This design was run with modified .lib files in place of the original ASAP7 PDK's. Gate delays, capacitances and power were changed (see the excerpt below), so these are not the results of the original ASAP7. The PDK's .lef, .gds and wire RC files are unchanged.

==> src/rtl/tap_ctrl_pkg.sv <==
// Shared definitions for the touchless tap session controller:
// FSM state encoding, state width and counter-width / saturation helpers.
package tap_ctrl_pkg;

   localparam int STATE_W = 3;

   typedef enum logic [STATE_W-1:0] {
      IDLE       = 3'd0,
      ON         = 3'd1,
      HOLD       = 3'd2,
      LOCKOUT    = 3'd3,
      WAIT_CLEAR = 3'd4
   } tap_state_t;

   // True when a counter of width w can represent the value cyc-1 (the
   // largest value any timer is compared against).
   function automatic bit cnt_fits(input int unsigned cyc, input int unsigned w);
      if (w >= 32) return 1'b1;
      return (cyc - 1) < (32'd1 << w);
   endfunction

   // 16-bit increment that sticks at all-ones.
   function automatic logic [15:0] sat_inc16(input logic [15:0] v);
      return (v == 16'hFFFF) ? v : v + 16'd1;
   endfunction

endpackage

==> src/rtl/tap_debounce.sv <==
// Two-flop synchroniser followed by a stability filter. presence_db only
// follows the synchronised IR level after that level has differed from it
// for DEBOUNCE_CYC consecutive cycles; any return to the old level restarts
// the count.
module tap_debounce
   import tap_ctrl_pkg::*;
#(
   parameter int DEBOUNCE_CYC = 1000,
   parameter int CNT_W        = 20
) (
   input  logic clk,
   input  logic reset,
   input  logic ir_sensor_raw,
   output logic presence_db
);

   localparam logic [CNT_W-1:0] DB_LAST = CNT_W'(DEBOUNCE_CYC - 1);
   localparam logic [CNT_W-1:0] CNT_ONE = CNT_W'(1);

   logic             sync1;
   logic             sync2;
   logic [CNT_W-1:0] db_cnt;

   // Synchronise the asynchronous IR level and filter it for stability.
   always_ff @(posedge clk) begin
      if (!reset) begin
         sync1       <= 1'b0;
         sync2       <= 1'b0;
         presence_db <= 1'b0;
         db_cnt      <= '0;
      end else begin
         sync1 <= ir_sensor_raw;
         sync2 <= sync1;
         if (sync2 != presence_db) begin
            if (db_cnt == DB_LAST) begin
               presence_db <= sync2;
               db_cnt      <= '0;
            end else begin
               db_cnt <= db_cnt + CNT_ONE;
            end
         end else begin
            db_cnt <= '0;
         end
      end
   end

endmodule

==> src/rtl/tap_session_controller.sv <==
// Touchless tap session controller: debounced IR presence opens the valve,
// a hold time keeps it open after the hand leaves, and a per-session cap
// forces a lockout followed by a wait for the hand to clear.
// Optional feature macro: TAP_SESSION_COUNT_EN adds session_cnt_o, a
// saturating count of completed sessions.
module tap_session_controller
   import tap_ctrl_pkg::*;
#(
   parameter int DEBOUNCE_CYC = 1000,
   parameter int HOLD_CYC     = 50000,
   parameter int MAX_ON_CYC   = 1000000,
   parameter int LOCKOUT_CYC  = 100000,
   parameter int CNT_W        = 20
) (
   input  logic               clk,
   input  logic               reset,
   input  logic               ir_sensor_raw,
   input  logic               enable,
   output logic               relay_out,
   output logic [STATE_W-1:0] state_o,
   output logic               timeout_o
`ifdef TAP_SESSION_COUNT_EN
   ,
   output logic [15:0]        session_cnt_o
`endif
);

   localparam logic [CNT_W-1:0] HOLD_LAST   = CNT_W'(HOLD_CYC - 1);
   localparam logic [CNT_W-1:0] MAX_ON_LAST = CNT_W'(MAX_ON_CYC - 1);
   localparam logic [CNT_W-1:0] LOCK_LAST   = CNT_W'(LOCKOUT_CYC - 1);
   localparam logic [CNT_W-1:0] CNT_ONE     = CNT_W'(1);
   localparam logic [CNT_W-1:0] CNT_MAX     = '1;

   if (!cnt_fits(DEBOUNCE_CYC, CNT_W) || !cnt_fits(HOLD_CYC, CNT_W) ||
       !cnt_fits(MAX_ON_CYC, CNT_W)   || !cnt_fits(LOCKOUT_CYC, CNT_W)) begin : g_cnt_w_check
      $error("tap_session_controller: CNT_W too small for the configured cycle counts");
   end

   function automatic logic [CNT_W-1:0] sat_inc(input logic [CNT_W-1:0] v);
      return (v == CNT_MAX) ? v : v + CNT_ONE;
   endfunction

   logic             presence_db;
   tap_state_t       state;
   logic [CNT_W-1:0] on_timer;
   logic [CNT_W-1:0] hold_timer;
   logic [CNT_W-1:0] lock_timer;

   tap_debounce #(
      .DEBOUNCE_CYC (DEBOUNCE_CYC),
      .CNT_W        (CNT_W)
   ) u_debounce (
      .clk           (clk),
      .reset         (reset),
      .ir_sensor_raw (ir_sensor_raw),
      .presence_db   (presence_db)
   );

   assign state_o = state;

   // Session FSM with its timers; relay_out is registered alongside the state
   // so it is 1 exactly when the state is ON or HOLD.
   always_ff @(posedge clk) begin
      if (!reset) begin
         state      <= IDLE;
         relay_out  <= 1'b0;
         timeout_o  <= 1'b0;
         on_timer   <= '0;
         hold_timer <= '0;
         lock_timer <= '0;
`ifdef TAP_SESSION_COUNT_EN
         session_cnt_o <= '0;
`endif
      end else if (!enable) begin
         state     <= IDLE;
         relay_out <= 1'b0;
      end else begin
         case (state)
            IDLE: begin
               if (presence_db) begin
                  state     <= ON;
                  relay_out <= 1'b1;
                  on_timer  <= '0;
               end
            end
            ON: begin
               if (on_timer == MAX_ON_LAST) begin
                  state      <= LOCKOUT;
                  relay_out  <= 1'b0;
                  timeout_o  <= 1'b1;
                  lock_timer <= '0;
`ifdef TAP_SESSION_COUNT_EN
                  session_cnt_o <= sat_inc16(session_cnt_o);
`endif
               end else begin
                  on_timer <= sat_inc(on_timer);
                  if (!presence_db) begin
                     state      <= HOLD;
                     hold_timer <= '0;
                  end
               end
            end
            HOLD: begin
               // The session cap is shared with ON and beats presence changes.
               if (on_timer == MAX_ON_LAST) begin
                  state      <= LOCKOUT;
                  relay_out  <= 1'b0;
                  timeout_o  <= 1'b1;
                  lock_timer <= '0;
`ifdef TAP_SESSION_COUNT_EN
                  session_cnt_o <= sat_inc16(session_cnt_o);
`endif
               end else begin
                  on_timer <= sat_inc(on_timer);
                  if (presence_db) begin
                     // Returning hand beats hold expiry in the same cycle.
                     state <= ON;
                  end else if (hold_timer == HOLD_LAST) begin
                     state     <= IDLE;
                     relay_out <= 1'b0;
`ifdef TAP_SESSION_COUNT_EN
                     session_cnt_o <= sat_inc16(session_cnt_o);
`endif
                  end else begin
                     hold_timer <= sat_inc(hold_timer);
                  end
               end
            end
            LOCKOUT: begin
               relay_out <= 1'b0;
               if (lock_timer == LOCK_LAST) begin
                  state <= WAIT_CLEAR;
               end else begin
                  lock_timer <= sat_inc(lock_timer);
               end
            end
            WAIT_CLEAR: begin
               // A hand held in place never re-opens the valve.
               relay_out <= 1'b0;
               if (!presence_db) begin
                  state <= IDLE;
               end
            end
            default: begin
               state     <= IDLE;
               relay_out <= 1'b0;
            end
         endcase
      end
   end

endmodule
==> config.mk <==
export PLATFORM = asap7
export DESIGN_NAME = tap_session_controller
export DESIGN_NICKNAME = d
export VERILOG_FILES = /design/src/rtl/tap_ctrl_pkg.sv /design/src/rtl/tap_debounce.sv /design/src/rtl/tap_session_controller.sv
export SDC_FILE = /design/constraint.sdc
export NUM_CORES = 1
export LEC_CHECK = 0
export BC_NLDM_LIB_FILES = /design/modified/asap7sc7p5t_AO_RVT_FF_nldm_211120.lib /design/modified/asap7sc7p5t_INVBUF_RVT_FF_nldm_220122.lib /design/modified/asap7sc7p5t_OA_RVT_FF_nldm_211120.lib /design/modified/asap7sc7p5t_SIMPLE_RVT_FF_nldm_211120.lib /design/modified/asap7sc7p5t_SEQ_RVT_FF_nldm_220123.lib
export BUFFER_PORTS_ARGS = -buffer_cell BUFx4_ASAP7_75t_R
export CAP_MARGIN = 20
export CORE_UTILIZATION = 35
export CORNER = BC
export DETAILED_ROUTE_END_ITERATION = 8
export GPL_ROUTABILITY_DRIVEN = 0
export HOLD_SLACK_MARGIN = 15.0
export MAX_ROUTING_LAYER = M5
export PLACE_DENSITY = 0.57
export SLEW_MARGIN = 20
export SYNTH_ARGS = -nofsm -noshare
export SYNTH_HDL_FRONTEND = slang
export SYNTH_SLANG_ARGS = --single-unit
==> constraint.sdc <==
# times in ps, capacitances in fF
create_clock -name clk -period 772 [get_ports clk]
set_clock_uncertainty 20 [all_clocks]
set_input_delay 38.6 -clock clk [delete_from_list [all_inputs] [get_ports clk]]
set_output_delay 38.6 -clock clk [all_outputs]
set_load 2 [all_outputs]
==> asap7_excerpts/config.mk <==
# From asap7/config.mk (excerpt)
# A value set with ?= is a default, which the design's own settings replace.
export DONT_USE_CELLS          = *x1p*_ASAP7* *xp*_ASAP7*
export DONT_USE_CELLS          += SDF* ICG*
export IO_PLACER_H             ?= M4
export IO_PLACER_V             ?= M5
export MIN_ROUTING_LAYER       ?= M2
export MIN_CLK_ROUTING_LAYER   ?= M4
export MAX_ROUTING_LAYER       ?= M7
==> asap7_excerpts/tech.lef <==
# From asap7/lef/asap7_tech_1x_201209.lef (excerpt)
LAYER M1
  TYPE ROUTING ;
  DIRECTION VERTICAL ;
  PITCH 0.036 ;
  WIDTH 0.018 ;
END M1
LAYER M2
  TYPE ROUTING ;
  DIRECTION HORIZONTAL ;
  WIDTH 0.018 ;
  PITCH 0.045 0.036 ;
END M2
LAYER M3
  TYPE ROUTING ;
  DIRECTION VERTICAL ;
  PITCH 0.036 ;
  WIDTH 0.018 ;
END M3
LAYER M4
  TYPE ROUTING ;
  DIRECTION HORIZONTAL ;
  PITCH 0.048 ;
  WIDTH 0.024 ;
END M4
LAYER M5
  TYPE ROUTING ;
  DIRECTION VERTICAL ;
  PITCH 0.048 ;
  WIDTH 0.024 ;
END M5
LAYER M6
  TYPE ROUTING ;
  DIRECTION HORIZONTAL ;
  PITCH 0.064 ;
  WIDTH 0.032 ;
END M6
LAYER M7
  TYPE ROUTING ;
  DIRECTION VERTICAL ;
  PITCH 0.064 ;
  WIDTH 0.032 ;
  TYPE ROUTING ;
  DIRECTION VERTICAL ;
END M7
# From asap7/lef/asap7sc7p5t_28_R_1x_220121a.lef (excerpt)
SITE asap7sc7p5t
  CLASS CORE ;
  SIZE 0.054 BY 0.270 ;
END asap7sc7p5t
==> asap7_excerpts/setRC.tcl <==
# From asap7/setRC.tcl (excerpt)
# kohm/um and fF/um, for estimates until the routed wires are extracted.
set_layer_rc -layer M2 -resistance 4.62311E-02 -capacitance 1.84542E-01
set_layer_rc -layer M3 -resistance 3.63251E-02 -capacitance 1.53955E-01
set_layer_rc -layer M4 -resistance 2.03083E-02 -capacitance 1.89434E-01
set_layer_rc -layer M5 -resistance 1.93005E-02 -capacitance 1.71593E-01
set_layer_rc -layer M6 -resistance 1.18619E-02 -capacitance 1.76146E-01
set_layer_rc -layer M7 -resistance 1.25311E-02 -capacitance 1.47030E-01
set_wire_rc -signal -resistance 3.23151E-02 -capacitance 1.73323E-01
set_wire_rc -clock -resistance 5.13971E-02 -capacitance 1.44549E-01
==> asap7_excerpts/modified/cells.lib <==
/* modified .lib: these are not the original PDK's values */
/* Excerpt of the modified library that the flow read. Cells: for some kinds of gate, the type with
   the most instances after synthesis of the first run. It also covers part of the worst setup path
   after layout of the first run. Some of that path's arcs have their delay table, with only the
   index points near the path's slews and loads. Of an arc's conditions, only those that set its
   delay on the path are kept. Further tables are examples, with their first few index points only.
   Units and nominal conditions, the same in each file, are given once. Other cells, attributes and
   tables are omitted. */
/* /design/modified/asap7sc7p5t_AO_RVT_FF_nldm_211120.lib (modified) */
library (asap7sc7p5t_AO_RVT_FF_nldm_211120) {
  delay_model : table_lookup;
  capacitive_load_unit (1,ff);
  leakage_power_unit : "1pW";
  time_unit : "1ps";
  voltage_unit : "1V";
  input_threshold_pct_fall : 50;
  input_threshold_pct_rise : 50;
  nom_voltage : 0.77;
  output_threshold_pct_fall : 50;
  output_threshold_pct_rise : 50;
  slew_lower_threshold_pct_fall : 10;
  slew_lower_threshold_pct_rise : 10;
  slew_upper_threshold_pct_fall : 90;
  slew_upper_threshold_pct_rise : 90;
  lu_table_template (delay_template_7x7_x1) {
    variable_1 : input_net_transition;
    variable_2 : total_output_net_capacitance;
  }
  power_lut_template (power_template_7x7_x1) {
    variable_1 : input_transition_time;
    variable_2 : total_output_net_capacitance;
  }
  cell (AO21x1_ASAP7_75t_R) {
    area : 0.08748;
    leakage_power () {
      value : 122.202;
    }
    pin (Y) {
      direction : output;
      function : "(A1 * A2) + (B)";
      max_capacitance : 46.08;
      timing () {
        related_pin : "A1";
        timing_sense : positive_unate;
        timing_type : combinational;
        cell_rise (delay_template_7x7_x1) {
          index_1 ("5, 10, 20");
          index_2 ("0.72, 1.44, 2.88");
          values ( \
            "12.3055, 14.5756, 18.6417", \
            "13.1817, 15.4555, 19.5162", \
            "14.6324, 16.9478, 21.0517" \
          );
        }
      }
      internal_power () {
        related_pin : "B";
        when : "(!A1 * !A2)";
        rise_power (power_template_7x7_x1) {
          index_1 ("5, 10");
          index_2 ("0.72, 1.44, 2.88");
          values ( \
            "0.0896854, 0.0939046, 0.0975636", \
            "0.085379, 0.0888509, 0.0926381" \
          );
        }
      }
    }
    pin (A1) {
      direction : input;
      capacitance : 0.613808;
    }
    pin (A2) {
      direction : input;
      capacitance : 0.627831;
    }
    pin (B) {
      direction : input;
      capacitance : 0.628118;
    }
  }
}
/* /design/modified/asap7sc7p5t_INVBUF_RVT_FF_nldm_220122.lib (modified) */
library (asap7sc7p5t_INVBUF_RVT_FF_nldm_211120) {
  lu_table_template (delay_template_7x7_x1) {
    variable_1 : input_net_transition;
    variable_2 : total_output_net_capacitance;
  }
  cell (BUFx2_ASAP7_75t_R) {
    area : 0.0729;
    leakage_power () {
      value : 83.4995;
    }
    pin (Y) {
      direction : output;
      function : "A";
      max_capacitance : 92.16;
      timing () {
        related_pin : "A";
        timing_sense : positive_unate;
        timing_type : combinational;
        cell_rise (delay_template_7x7_x1) {
          index_1 ("5, 10, 20");
          index_2 ("1.44, 2.88");
          values ( \
            "15.7846, 18.6293", \
            "17.6812, 20.5187", \
            "21.0425, 23.8622" \
          );
        }
      }
    }
    pin (A) {
      direction : input;
      capacitance : 0.779007;
    }
  }
  cell (INVx1_ASAP7_75t_R) {
    area : 0.04374;
    leakage_power () {
      value : 50.2289;
    }
    pin (Y) {
      direction : output;
      function : "!A";
      max_capacitance : 46.08;
      timing () {
        related_pin : "A";
        timing_sense : negative_unate;
        timing_type : combinational;
        cell_rise (delay_template_7x7_x1) {
          index_1 ("5, 10");
          index_2 ("0.72, 1.44, 2.88");
          values ( \
            "4.68473, 6.46604, 9.95413", \
            "6.01789, 7.98289, 11.4553" \
          );
        }
      }
    }
    pin (A) {
      direction : input;
      capacitance : 0.779436;
    }
  }
}
/* /design/modified/asap7sc7p5t_OA_RVT_FF_nldm_211120.lib (modified) */
library (asap7sc7p5t_OA_RVT_FF_nldm_211120) {
  lu_table_template (delay_template_7x7_x1) {
    variable_1 : input_net_transition;
    variable_2 : total_output_net_capacitance;
  }
  cell (OA211x2_ASAP7_75t_R) {
    area : 0.11664;
    pin (Y) {
      direction : output;
      function : "(A1 * B * C) + (A2 * B * C)";
      max_capacitance : 92.16;
      timing () {
        related_pin : "B";
        timing_sense : positive_unate;
        timing_type : combinational;
        when : "(A1 * A2 * C)";
        cell_fall (delay_template_7x7_x1) {
          index_1 ("10, 20");
          index_2 ("1.44, 2.88, 5.76, 11.52, 23.04, 46.08");
          values ( \
            "33.4, 36.937, 42.5749, 52.0035, 69.1897, 102.398", \
            "37.2471, 40.7891, 46.4292, 55.9237, 73.1076, 106.353" \
          );
        }
      }
    }
    pin (A1) {
      direction : input;
      capacitance : 0.665634;
    }
    pin (A2) {
      direction : input;
      capacitance : 0.701615;
    }
    pin (B) {
      direction : input;
      capacitance : 0.537531;
    }
    pin (C) {
      direction : input;
      capacitance : 0.550131;
    }
  }
  cell (OA21x2_ASAP7_75t_R) {
    area : 0.10206;
    pin (Y) {
      direction : output;
      function : "(A1 * B) + (A2 * B)";
      max_capacitance : 92.16;
      timing () {
        related_pin : "A2";
        timing_sense : positive_unate;
        timing_type : combinational;
        cell_fall (delay_template_7x7_x1) {
          index_1 ("5, 10");
          index_2 ("1.44, 2.88");
          values ( \
            "20.7757, 23.8322", \
            "22.4941, 25.4879" \
          );
        }
      }
    }
    pin (A1) {
      direction : input;
      capacitance : 0.760579;
    }
    pin (A2) {
      direction : input;
      capacitance : 0.797643;
    }
    pin (B) {
      direction : input;
      capacitance : 0.782675;
    }
  }
  cell (OAI21x1_ASAP7_75t_R) {
    area : 0.11664;
    leakage_power () {
      value : 136.446;
    }
    pin (Y) {
      direction : output;
      function : "(!A1 * !A2) + (!B)";
      max_capacitance : 46.08;
    }
    pin (A1) {
      direction : input;
      capacitance : 1.52423;
    }
    pin (A2) {
      direction : input;
      capacitance : 1.32707;
    }
    pin (B) {
      direction : input;
      capacitance : 1.69603;
    }
  }
}
/* /design/modified/asap7sc7p5t_SIMPLE_RVT_FF_nldm_211120.lib (modified) */
library (asap7sc7p5t_SIMPLE_RVT_FF_nldm_250407) {
  lu_table_template (delay_template_7x7) {
    variable_1 : input_net_transition;
    variable_2 : total_output_net_capacitance;
  }
  power_lut_template (power_template_7x7) {
    variable_1 : input_transition_time;
    variable_2 : total_output_net_capacitance;
  }
  cell (AND2x4_ASAP7_75t_R) {
    area : 0.1458;
    pin (Y) {
      direction : output;
      function : "(A * B)";
      max_capacitance : 184.32;
      timing () {
        related_pin : "B";
        timing_sense : positive_unate;
        timing_type : combinational;
        cell_fall (delay_template_7x7) {
          index_1 ("40, 80, 160");
          index_2 ("2.88, 5.76, 11.52");
          values ( \
            "28.3297, 31.2287, 36.1081", \
            "36.4876, 39.6113, 44.6814", \
            "48.2501, 51.7053, 57.1579" \
          );
        }
      }
    }
    pin (A) {
      direction : input;
      capacitance : 1.62474;
    }
    pin (B) {
      direction : input;
      capacitance : 1.56571;
    }
  }
  cell (AND3x1_ASAP7_75t_R) {
    area : 0.08748;
    cell_leakage_power : 58.6789;
    leakage_power () {
      value : 58.6789;
    }
    pin (Y) {
      direction : output;
      function : "(A * B * C)";
      max_capacitance : 46.08;
      internal_power () {
        related_pin : "C";
        rise_power (power_template_7x7) {
          index_1 ("5, 10");
          index_2 ("0.72, 1.44, 2.88");
          values ( \
            "0.304185, 0.312446, 0.322414", \
            "0.295215, 0.303387, 0.313386" \
          );
        }
      }
    }
    pin (A) {
      direction : input;
      capacitance : 0.940784;
    }
    pin (B) {
      direction : input;
      capacitance : 0.881924;
    }
    pin (C) {
      direction : input;
      capacitance : 0.9294;
    }
  }
  cell (AND3x2_ASAP7_75t_R) {
    area : 0.10206;
    pin (Y) {
      direction : output;
      function : "(A * B * C)";
      max_capacitance : 92.16;
      timing () {
        related_pin : "B";
        timing_sense : positive_unate;
        timing_type : combinational;
        cell_rise (delay_template_7x7) {
          index_1 ("20, 40, 80, 160");
          index_2 ("5.76, 11.52, 23.04");
          values ( \
            "38.7334, 49.1852, 68.5706", \
            "43.0322, 53.5773, 73.0355", \
            "49.2537, 59.8741, 79.5099", \
            "58.1463, 68.8793, 88.5366" \
          );
        }
      }
    }
    pin (A) {
      direction : input;
      capacitance : 0.941941;
    }
    pin (B) {
      direction : input;
      capacitance : 0.881762;
    }
    pin (C) {
      direction : input;
      capacitance : 0.929546;
    }
  }
  cell (NAND2x1_ASAP7_75t_R) {
    area : 0.08748;
    cell_leakage_power : 96.3901;
    leakage_power () {
      value : 96.3901;
    }
    pin (Y) {
      direction : output;
      function : "(!A) + (!B)";
      max_capacitance : 46.08;
      timing () {
        related_pin : "B";
        timing_sense : negative_unate;
        timing_type : combinational;
        cell_fall (delay_template_7x7) {
          index_1 ("40, 80");
          index_2 ("0.72, 1.44");
          values ( \
            "8.56316, 11.664", \
            "9.96778, 13.9737" \
          );
        }
      }
    }
    pin (A) {
      direction : input;
      capacitance : 1.54294;
    }
    pin (B) {
      direction : input;
      capacitance : 1.54519;
    }
  }
  cell (NOR2x1_ASAP7_75t_R) {
    area : 0.08748;
    cell_leakage_power : 67.8919;
    leakage_power () {
      value : 67.8919;
    }
    pin (Y) {
      direction : output;
      function : "(!A * !B)";
      max_capacitance : 46.08;
      timing () {
        related_pin : "A";
        timing_sense : negative_unate;
        timing_type : combinational;
        cell_rise (delay_template_7x7) {
          index_1 ("5, 10");
          index_2 ("0.72, 1.44");
          values ( \
            "5.83477, 7.45926", \
            "6.88282, 8.55916" \
          );
        }
      }
    }
    pin (A) {
      direction : input;
      capacitance : 1.01318;
    }
    pin (B) {
      direction : input;
      capacitance : 1.0269;
    }
  }
  cell (OR3x1_ASAP7_75t_R) {
    area : 0.08748;
    cell_leakage_power : 87.368;
    leakage_power () {
      value : 87.368;
    }
    pin (Y) {
      direction : output;
      function : "(A) + (B) + (C)";
      max_capacitance : 46.08;
      timing () {
        related_pin : "A";
        timing_sense : positive_unate;
        timing_type : combinational;
        cell_rise (delay_template_7x7) {
          index_1 ("5, 10, 20");
          index_2 ("0.72, 1.44");
          values ( \
            "7.78871, 9.41156", \
            "8.88592, 10.5108", \
            "10.3846, 12.0329" \
          );
        }
      }
    }
    pin (A) {
      direction : input;
      capacitance : 0.895562;
    }
    pin (B) {
      direction : input;
      capacitance : 0.840066;
    }
    pin (C) {
      direction : input;
      capacitance : 0.885387;
    }
  }
  cell (XOR2x2_ASAP7_75t_R) {
    area : 0.16038;
    cell_leakage_power : 211.345;
    leakage_power () {
      value : 211.345;
    }
    pin (Y) {
      direction : output;
      function : "(A * !B) + (!A * B)";
      max_capacitance : 92.16;
      timing () {
        related_pin : "A";
        timing_sense : non_unate;
        timing_type : combinational;
        cell_rise (delay_template_7x7) {
          index_1 ("5, 10");
          index_2 ("1.44, 2.88, 5.76");
          values ( \
            "27.9304, 31.0563, 36.3775", \
            "29.7045, 32.8354, 38.1556" \
          );
        }
      }
    }
    pin (A) {
      direction : input;
      capacitance : 1.21491;
    }
    pin (B) {
      direction : input;
      capacitance : 1.31972;
    }
  }
}
/* /design/modified/asap7sc7p5t_SEQ_RVT_FF_nldm_220123.lib (modified) */
library (asap7sc7p5t_SEQ_RVT_FF_nldm_220123) {
  lu_table_template (delay_template_7x7) {
    variable_1 : input_net_transition;
    variable_2 : total_output_net_capacitance;
  }
  power_lut_template (passive_power_template_7x1) {
    variable_1 : input_transition_time;
  }
  cell (DFFHQNx1_ASAP7_75t_R) {
    area : 0.2916;
    leakage_power () {
      value : 131.107;
    }
    pin (QN) {
      direction : output;
      function : "IQN";
      max_capacitance : 46.08;
      timing () {
        related_pin : "CLK";
        timing_sense : non_unate;
        timing_type : rising_edge;
        cell_rise (delay_template_7x7) {
          index_1 ("20, 40");
          index_2 ("5.76, 11.52");
          values ( \
            "53.5572, 68.876", \
            "57.1178, 72.4363" \
          );
        }
      }
    }
    pin (CLK) {
      direction : input;
      capacitance : 0.52201;
      internal_power () {
        when : "(!D * !QN)";
        fall_power (passive_power_template_7x1) {
          index_1 ("5, 10, 20");
          values ( \
            "0.678842, 0.673363, 0.668486" \
          );
        }
      }
    }
    pin (D) {
      direction : input;
      capacitance : 0.62135;
    }
    ff (IQN,IQNN) {
      clocked_on : "CLK";
      next_state : "!D";
    }
  }
}
The following results are with the modified .lib, not the original.
# --- The excerpt's cells in the synthesized netlist of the first run ---
synth_cell_usage:
  columns: ["lib_cell", "n", "total_area_um2"]
  rows:
  - ["DFFHQNx1", 88, 25.661]
  - ["INVx1", 54, 2.362]
  - ["AND3x1", 46, 4.024]
  - ["AO21x1", 40, 3.499]
  - ["OR3x1", 31, 2.712]
  - ["NAND2x1", 29, 2.537]
  - ["OAI21x1", 28, 3.266]
  - ["OA21x2", 26, 2.654]
  - ["NOR2x1", 24, 2.100]
  - ["BUFx2", 16, 1.166]
  - ["OA211x2", 14, 1.633]
  - ["XOR2x2", 5, 0.802]
  - ["AND2x4", 4, 0.583]
  - ["AND3x2", 2, 0.204]
  - ["other types (20)", 159, 17.204]
  - ["all cells", 566, 70.407]

# --- Slew, load and delay along the final worst setup path of the first run ---
# Extracted parasitics: loads include the wires, and delays are computed at the effective capacitance, not at the whole load.
layout_launch:
  path_type: "reg2reg"
  launch_clock_arrival_ps: 62.8
layout_path_arcs:
  columns: ["lib_cell", "arc", "edge_in_out", "wire_delay_in_ps", "input_slew_ps", "load_cap_fF", "cell_delay_ps"]
  rows:
  - ["DFFHQNx1", "CLK->QN", "rise->rise", 0.0, 24.3, 10.08, 65.5]
  - ["AND3x2", "B->Y", "rise->rise", 0.7, 66.5, 13.78, 60.7]
  - ["NAND2x1", "B->Y", "rise->fall", 0.7, 61.2, 0.70, 9.2]
  - ["OA211x2", "B->Y", "fall->fall", 0.1, 13.7, 1.60, 35.2]
  - ["OA211x2", "B->Y", "fall->fall", 0.1, 14.2, 18.51, 62.1]
  - ["AND2x4", "B->Y", "fall->fall", 0.7, 69.9, 11.16, 40.9]
  - ["AND3x1", "C->Y", "fall->fall", 2.5, 26.3, 0.91, 22.0]
  - ["OA21x2", "A2->Y", "fall->fall", 0.1, 9.6, 0.71, 20.8]
layout_capture:
  arrival_ps: 384.2
  t_required_ps: 815.3
  slack_ps: 431.1

The following results are with the modified .lib, not the original.
==> flow_metrics.env, run 1 <==
export IMPL_run_status="complete, no violations"
export IMPL_std_cell_rows=52
export IMPL_worstSetupPathType="flip-flop to flip-flop"
export IMPL_hpwl_um=861
export IMPL_synth_distinct_cells=34
export IMPL_max_cap_violations=0
export IMPL_num_vias=4932
export IMPL_synth_fp_nets=570
export IMPL_drcViolationCount=0
export IMPL_cts_resized=0
export IMPL_drive_gt1_share_pct=23.2
export IMPL_cts_max_path_buffers=2
export IMPL_seq_area_um2=25.7
export IMPL_cts_hold_buffers_added=5
export IMPL_power_density_mw_per_mm2=3470
export IMPL_ys_seq_elements=88
export IMPL_floorplan_die_height_um=16.2
export IMPL_io_pins=9
export IMPL_grt_first_pass_wirelength_um=2090
export IMPL_grt_pass1_vias=4550
export IMPL_final_period_utilization_pct=44.2
export IMPL_drtIter0Drc=142
export IMPL_ir_worst_vdd_mv=0.722
export IMPL_post_drt_wl_per_cell_um=1.87
export IMPL_tightest_slew_ps=168
export IMPL_worst_path_max_fanout=17
export IMPL_m3_length_um=605
export IMPL_cts_sink_count=88
export IMPL_port_buffers=8
export IMPL_setup_worst_path_start_class="flip-flop"
export IMPL_synth_largest_type_area_fraction_pct=36.4
export IMPL_multi_input_gate_area_in_the_final_layout_um2=39.7
export IMPL_dieArea_um2=262
export IMPL_clk_pin_slew_ps=25
export IMPL_avgSynthCellArea_um2=0.124
export IMPL_clock_fmax_ghz=2.93
export IMPL_cts_root_buf="BUFx4"
export IMPL_num_nets_final=567
export IMPL_unrepaired_setup_endpoints_after_global_routing="false"
export IMPL_synth_seq_area_share_pct=36.4
export IMPL_detail_route_wirelength_um=1260
export IMPL_arrival_time_worst_endpoint_ps=384
export IMPL_total_power_uw=255
export IMPL_yosys_warnings=1
export IMPL_area_delta_synth_final_pct=4.41
export IMPL_grt_start_max_net_pins=75
export IMPL_die_width_um=16.2
export IMPL_n_diodes=0
export IMPL_groute_usage_overall_pct=7.65
export IMPL_leading_area_contributor_after_synthesis="DFFHQNx1"
export IMPL_worstSkewPairLatency_ps=64
export IMPL_cts_htree_levels=3
export IMPL_cts_tree="done"
export IMPL_floorplan_initialDensity_pct=35.4
export IMPL_hold_viol_final=0
export IMPL_synth_area_leaders="DFFHQNx1, AND3x1, AO21x1"
export IMPL_setup_worst_path_end_class="flip-flop"
export IMPL_leakage_power_nw=51.9
export IMPL_finalSetupViolCount=0
export IMPL_post_synth_instance_area_um2=70.4
export IMPL_setup_tns_ps=0
export IMPL_grt_overflow=0
export IMPL_worst_slew_slack_as_a_fraction_of_its_limit_pct=47.6
export IMPL_post_synth_inst_count=566
export IMPL_finalWorstPathRequiredPeriod_ps=341
export IMPL_worstPathRequired_ps=815
export IMPL_layout_cells_most_common_list="DFFHQNx1, INVx1, AND3x1, AO21x1, OR3x1"
export IMPL_synthFlopType="DFFHQNx1"
export IMPL_area_of_the_core_um2=199
export IMPL_fill_cells=958
export IMPL_ys_async_sr_fraction_pct=0
export IMPL_wl_m4_um=57
export IMPL_vias_per_cell=7.34
export IMPL_route_layer_m2_wl_um=572
export IMPL_finish_utilization_pct=37.0
export IMPL_min_path_type="flip-flop to flip-flop"
export IMPL_cts_setup_buffers=0
export IMPL_drtPass1Iterations=4
export IMPL_number_of_routed_nets_with_antenna_violations=0
export IMPL_slew_violations=0
export IMPL_cts_buffers=9
export IMPL_layout_commonest_cell="DFFHQNx1"
[power breakdown]
group | internal (mW) | leakage [nW] | switching, mW
sequential | 0.159 | 12.6 | 0.00124
combinational | 0.00220 | 38.1 | 0.00564
clock | 0.0214 | 1.18 | 0.0651
total | 0.183 | 51.9 | 0.0720
[layer usage]
| metal | GRT usage [%] | vias up | part of all wire, % |
|---|---|---|---|
| M3 | 11.4 | 143 | 48 |
| M5 | 1.61 | 0 | 1.6 |
| M2 | 14.4 | 2742 | 46 |
| M4 | 1.18 | 17 | 4.5 |
| M6 | - | 0 | 0 |
| M1 | - | 2030 | - |
| M7 | - | - | 0 |
[flip-flops by register name (all words and copies together) (netlist names)]
register / cells
hold_timer: 20
lock_timer: 20
on_timer: 20
relay_out: 1
state_o: 3
timeout_o: 1
u_debounce.db_cnt: 20
u_debounce.presence_db: 1
u_debounce.sync1: 1
u_debounce.sync2: 1
[stage by stage]
| stage | cells | instance area (um2) | hold slack [ps] | setup slack [ps] |
|---|---|---|---|---|
| floorplan | 566 | 70.4 | 9.99 | 474 |
| global placement | 651 | 71.7 | 10.3 | 431 |
| detailed placement | 651 | 71.7 | 10.2 | 429 |
| CTS | 672 | 73.5 | 21.4 | 433 |
| global route | 672 | 73.5 | 21.2 | 423 |
| finish | 672 | 73.5 | 21.7 | 431 |
[cell type report]
class	count	share of cell area, %
multi-input combinational	395	54.0
timing repair buffer	13	1.61
inverter	56	3.37
clock buffer	12	1.55
sequential	88	34.9
clock inverter	4	0.476
tap	104	4.13
[path summary, 6_finish.rpt]
path / startpoint / endpoint / slack, ps / cells past startpoint
min reg2reg: lock_timer[3] / lock_timer[3] / 22 / 1
max reg2reg: state_o[1] / on_timer[8] / 431 / 7
max: state_o[1] / on_timer[8] / 431 / 7
min: lock_timer[3] / lock_timer[3] / 22 / 1
[critical path, cell delays in order, from the launching register on]
cell	delay, ps
DFFHQNx1	66
AND3x2	61
NAND2x1	9
OA211x2	35
OA211x2	62
AND2x4	41
AND3x1	22
OA21x2	21
[cells in the mapped netlist (all sizes together) (2+ instances only)]
cell type	n
AND2	27
AND4	22
OR4	22
AOI21	16
OA211	14
INV	56
NOR2	24
OR5	8
AND3	48
NAND2	29
XOR2	5
OR2	21
OR3	32
AO32	19
NOR3	3
OAI21	28
AND5	5
DFFHQN	88
OA21	26
OAI22	2
AO21	40
BUF	27
[cell families after synthesis]
group / share of synthesized area, %
DFF: 36.4
buffers and inverters: 7.21
AOI/OAI and AO/OA: 23.0
xor gates and xnor gates: 1.14
and+or+nand+nor: 32.2
No activity file was read; power rests on OpenSTA's default activity.
==> inputs of run 2 (changes only) <==
Settings changed: PLACE_DENSITY 0.57 to 0.59.
Clock period 772 ps to 280 ps, I/O delays scaled along.
The following results are with the modified .lib, not the original.
==> run 2 against run 1 <==
The run now ends with negative setup slack unresolved. Highest routed layer unchanged. Worst hold slack got worse by 2.2 ps. Power grew to 2.8 times the previous value. Register-to-register slack got worse by 430 ps. Critical path type unchanged.
==> flow_metrics.env, run 2 (synthesis results as in run 1) <==
export IMPL_dieArea_um2=262
export IMPL_proportion_of_total_power_due_to_net_switching_pct=28.3
export IMPL_worstSetupPathType="flip-flop to flip-flop"
export IMPL_groute_usage_overall_pct=8.46
export IMPL_hpwl_um=971
export IMPL_cts_tree="done"
export IMPL_worst_path_max_fanout=7
export IMPL_std_cell_rows=52
export IMPL_slew_violations=0
export IMPL_tightest_slew_ps=92.8
export IMPL_final_period_utilization_pct=100
export IMPL_finish_utilization_pct=41.4
export IMPL_die_width_um=16.2
export IMPL_grt_start_max_net_pins=25
export IMPL_count_of_buffer_and_inverter_cells_on_the_critical_path=0
export IMPL_drive_gt1_share_pct=35.2
export IMPL_power_report_internal_total_uw=508
export IMPL_num_nets_final=660
export IMPL_fill_cells=988
export IMPL_seq_area_um2=25.7
export IMPL_drcViolationCount=0
export IMPL_worst_path_max_delay_cell="DFFHQNx1"
export IMPL_port_buffers=8
export IMPL_critical_path_cell_chain="AND4x1 -> AND4x1 -> AND3x1 -> AOI21x1 -> AND3x4 -> AND2x2 -> OA21x2"
export IMPL_number_of_routed_nets_with_antenna_violations=0
export IMPL_vias_per_cell=7.08
export IMPL_hold_ws_ps=19.5
export IMPL_pwr_share_seq_pct=62.4
export IMPL_grt_first_pass_wirelength_um=2270
export IMPL_area_of_the_core_um2=199
export IMPL_drtIter0Drc=119
export IMPL_leakage_power_nw=65.0
export IMPL_finalSetupViolCount=3
export IMPL_multi_input_gate_area_in_the_final_layout_um2=40.3
export IMPL_grt_overflow=0
export IMPL_floorplan_initialDensity_pct=35.4
export IMPL_unrepaired_setup_endpoints_after_global_routing="true"
export IMPL_critical_path_top_delay_family="simple AND/OR/NAND/NOR gates"
export IMPL_comb_power_share_pct=4.0
export IMPL_clock_power_share_pct=33.7
export IMPL_ir_worst_vdd_mv=2.72
export IMPL_setup_slack_ps=-0.869
export IMPL_floorplan_die_height_um=16.2
export IMPL_setup_tns_ps=-1.69
export IMPL_violated_checks="negative setup slack"
export IMPL_num_vias=5408
export IMPL_hold_viol_final=0
export IMPL_cts_sink_count=88
export IMPL_cts_root_buf="BUFx4"
export IMPL_cell_repeated_most_along_the_worst_path="AND4x1"
export IMPL_worstPathRequired_ps=323
export IMPL_cts_htree_levels=3
export IMPL_detail_route_wirelength_um=1390
export IMPL_crit_path_max_incr_delay_ps=49
export IMPL_setup_worst_path_start_class="flip-flop"
export IMPL_n_diodes=0
export IMPL_arrival_time_worst_endpoint_ps=324
export IMPL_setup_worst_path_end_class="flip-flop"
export IMPL_area_delta_synth_final_pct=16.9
export IMPL_post_drt_wl_per_cell_um=1.82
export IMPL_cts_max_path_buffers=2
export IMPL_power_switching_uw=200
export IMPL_grt_pass1_vias=4989
export IMPL_worst_slew_slack_as_a_fraction_of_its_limit_pct=71.0
export IMPL_power_density_mw_per_mm2=8600
export IMPL_clk_pin_slew_ps=26
export IMPL_drtPass1Iterations=4
export IMPL_total_power_uw=707
export IMPL_max_cap_violations=0
export IMPL_min_path_type="primary input to flip-flop"
export IMPL_layout_cells_most_common_list="DFFHQNx1, BUFx3, INVx1, AND3x1, AO21x1"
export IMPL_worstSkewPairLatency_ps=65
export IMPL_io_pins=9
export IMPL_clock_fmax_ghz=3.56
export IMPL_finalWorstPathRequiredPeriod_ps=281
export IMPL_layout_commonest_cell="DFFHQNx1"
export IMPL_cts_buffers=9
export IMPL_run_status="complete, but fails checks"
## run 2: tightest hold or removal path: stages
cell	delay (ps)
BUFx2	13
BUFx2	16
BUFx4	35
AND4x1	22
AO32x1	14
## run 2: per-layer routing
layer / GRT usage, % / vias to the layer above / wire length (um)
M1: - / 2218 / -
M2: 15.3 / 2988 / 597
M3: 13.0 / 181 / 700
M4: 1.33 / 21 / 67
M5: 1.92 / 0 / 25
M6: - / 0 / 0
M7: - / - / 0
## run 2: worst paths after layout
| path | cells after the start | endpoint | slack (ps) | from |
|---|---|---|---|---|
| setup / recovery | 7 | hold_timer[0] | -0.9 | hold_timer[12] |
| hold reg to reg | 1 | lock_timer[3] | 21 | lock_timer[3] |
| hold / removal | 5 | on_timer[5] | 19 | reset |
| setup reg to reg | 7 | hold_timer[0] | -0.9 | hold_timer[12] |
## run 2: what timing repair did
action,in CTS,in global routing
setup buffers,1,4
pin swaps,0,6
hold buffers,13,0
gates resized for setup,2,5
hold endpoints to repair,36,0
setup endpoints to repair,11,18
cloned,2,1
## run 2: power groups by stage
stage	Sequential (mW)	Clock [mW]	Combinational [mW]
2_1_floorplan	0.460	0	0.0187
3_3_place_gp	0.459	0	0.0245
3_5_place_dp	0.459	0	0.0246
4_1_cts	0.441	0.242	0.0280
5_1_grt	0.441	0.256	0.0294
6_report	0.441	0.238	0.0281
## run 2: area by class of cell
type	count	share of cell area, %
Tap cell	104	3.69
Inverter	56	3.03
Clock inverter	4	0.408
Sequential cell	88	31.3
Clock buffer	11	1.35
Multi-Input combinational cell	397	49.0
Timing Repair Buffer	104	11.3
## run 2: metrics by stage
step	std cells	setup slack, ps	area [um2]
3_5_place_dp	728	-5.26	79.0
5_1_grt	764	-7.02	82.3
2_1_floorplan	566	-12.6	70.9
3_3_place_gp	728	0.391	79.0
6_report	764	-0.869	82.3
4_1_cts	759	0.420	81.8
==> inputs of run 3 (changes only) <==
Settings changed: PLACE_DENSITY 0.59 to not set, TNS_END_PERCENT set to 50.
The following results are with the modified .lib, not the original.
==> run 3 against run 2 <==
The run now ends clean. Worst hold slack better by 1.5 ps. Non-clock buffer count shrank 2. Flip-flop and latch count unchanged. Wire length decreased by 1.9%. Maximum frequency rose by 0.85%. Count of clock-buffer cells in the layout is 1 lower. Sequential power about the same. Sequential share of layout area about the same. Power is 1.7% higher. Highest routed layer unchanged.
==> flow_metrics.env, run 3 (synthesis results as in run 1) <==
export IMPL_worstPathRequired_ps=317
export IMPL_grt_start_max_net_pins=30
export IMPL_drtIter0Drc=173
export IMPL_setup_worst_path_end_class="flip-flop"
export IMPL_floorplan_die_height_um=16.2
export IMPL_critical_path_top_delay_family="simple AND/OR/NAND/NOR gates"
export IMPL_drtPass1Iterations=4
export IMPL_min_delay_start="lock_timer[3]"
export IMPL_count_of_buffer_and_inverter_cells_on_the_critical_path=1
export IMPL_ir_worst_vdd_mv=2.35
export IMPL_finalSetupViolCount=0
export IMPL_post_drt_wl_per_cell_um=1.79
export IMPL_die_width_um=16.2
export IMPL_run_status="complete, no violations"
export IMPL_hold_ws_ps=21.0
export IMPL_grt_overflow=0
export IMPL_m2_usage_pct=15.4
export IMPL_num_vias=5476
export IMPL_tightest_slew_ps=81.2
export IMPL_vias_per_cell=7.18
export IMPL_clk_pin_slew_ps=28
export IMPL_final_period_utilization_pct=99.5
export IMPL_worstSetupPathType="flip-flop to flip-flop"
export IMPL_port_buffers=8
export IMPL_globalRoutem4Util_pct=1.45
export IMPL_detail_route_wirelength_um=1360
export IMPL_cts_tree="done"
export IMPL_drive_gt1_share_pct=34.7
export IMPL_worst_path_max_fanout=6
export IMPL_r2r_end="hold_timer[7]"
export IMPL_unrepaired_setup_endpoints_after_global_routing="true"
export IMPL_clock_fmax_ghz=3.59
export IMPL_wl_m4_um=81
export IMPL_finalWorstPathRequiredPeriod_ps=278
export IMPL_max_cap_violations=0
export IMPL_floorplan_initialDensity_pct=35.4
export IMPL_number_of_routed_nets_with_antenna_violations=0
export IMPL_setup_slack_ps=1.51
export IMPL_grt_first_pass_wirelength_um=2270
export IMPL_io_pins=9
export IMPL_hpwl_um=955
export IMPL_pre_cts_slack_ps=-7.62
export IMPL_groute_usage_overall_pct=8.42
export IMPL_setup_worst_path_start_class="flip-flop"
export IMPL_grt_pass1_vias=5076
export IMPL_min_path_type="flip-flop to flip-flop"
export IMPL_dieArea_um2=262
export IMPL_critical_path_cell_chain="AND2x4 -> AND2x4 -> BUFx6f -> AOI21x1 -> AND3x2 -> AND4x1 -> OA21x2"
export IMPL_power_density_mw_per_mm2=8740
export IMPL_worstSkewPairLatency_ps=66
export IMPL_hold_viol_final=0
export IMPL_route_layer_m2_wl_um=591
export IMPL_fill_cells=973
export IMPL_drcViolationCount=0
export IMPL_cts_sink_count=88
export IMPL_worst_slew_slack_as_a_fraction_of_its_limit_pct=74.6
export IMPL_area_delta_synth_final_pct=16.9
export IMPL_global_route_usage_m3_pct=12.9
export IMPL_num_nets_final=658
export IMPL_regToRegStartpoint="state_o[2]"
export IMPL_leakage_power_nw=64.8
export IMPL_crit_path_max_incr_delay_ps=55
export IMPL_layout_commonest_cell="DFFHQNx1"
export IMPL_std_cell_rows=52
export IMPL_arrival_time_worst_endpoint_ps=316
export IMPL_slew_violations=0
export IMPL_hold_path_endpoint="lock_timer[3]"
export IMPL_r2r_worst_path_cells=7
export IMPL_area_of_the_core_um2=199
export IMPL_whs_path_depth=1
export IMPL_cts_buffers=9
export IMPL_cell_repeated_most_along_the_worst_path="AND2x4"
export IMPL_cts_htree_levels=3
export IMPL_r2r_slack_ps=2
export IMPL_worst_path_max_delay_cell="DFFHQNx2"
export IMPL_cts_max_path_buffers=2
export IMPL_layout_cells_most_common_list="DFFHQNx1, BUFx3, INVx1, AND3x1, AO21x1"
export IMPL_m3_length_um=669
export IMPL_grt_busiest_layer="M2"
export IMPL_n_diodes=0
export IMPL_cts_root_buf="BUFx4"
[run 3: stage by stage]
stage	power (mW)	cells	cell area, um2	util [%]	setup TNS, ps
6_report	0.719	763	82.3	41.4	0
5_1_grt	0.739	763	82.3	41.4	-18.9
4_1_cts	0.725	754	81.4	41.0	0
3_5_place_dp	0.483	723	78.5	39.5	-75.4
3_3_place_gp	0.483	723	78.5	39.5	-19.2
2_1_floorplan	0.479	566	70.8	-	-216
[run 3: worst max path at each step]
stage | from | to | slack [ps] | cells after the start
6_report | state_o[2] | hold_timer[7] | 2 | 7
5_1_grt | hold_timer[7] | hold_timer[0] | -6 | 7
2_1_floorplan | hold_timer[5] | hold_timer[0] | -13 | 8
4_1_cts | hold_timer[11] | hold_timer[0] | 0.2 | 7
3_5_place_dp | hold_timer[6] | hold_timer[0] | -8 | 7
3_3_place_gp | hold_timer[6] | hold_timer[0] | -3 | 7
[run 3: repair_timing]
action,CTS,global route
hold endpoints to repair,38,0
setup buffers,2,8
setup endpoints to repair,15,19
pin swaps,4,5
gates cloned,1,1
resized for setup,1,4
hold buffers,12,0
[run 3: power by group]
part / switching (mW) / internal, mW / leakage [nW]
logic: 0.0190 / 0.00818 / 50.7
clock network: 0.192 / 0.0583 / 1.37
registers: 0.00210 / 0.439 / 12.8
total: 0.213 / 0.506 / 64.8
[run 3: metal layers]
metal	vias up	part of all wire, %
M5	0	1.5
M2	3027	43
M7	-	0
M6	0	0
M1	2215	-
M3	212	49
M4	22	5.9
[run 3: area by class of cell]
cell class	count	area, um2	area share (%)
sequential	88	25.7	31.2
timing repair buffer	102	9.16	11.1
tap	104	3.03	3.68
inverter	56	2.48	3.01
clock inverter	6	0.773	0.939
multi-input combinational	397	40.2	48.8
clock buffer	10	0.991	1.20
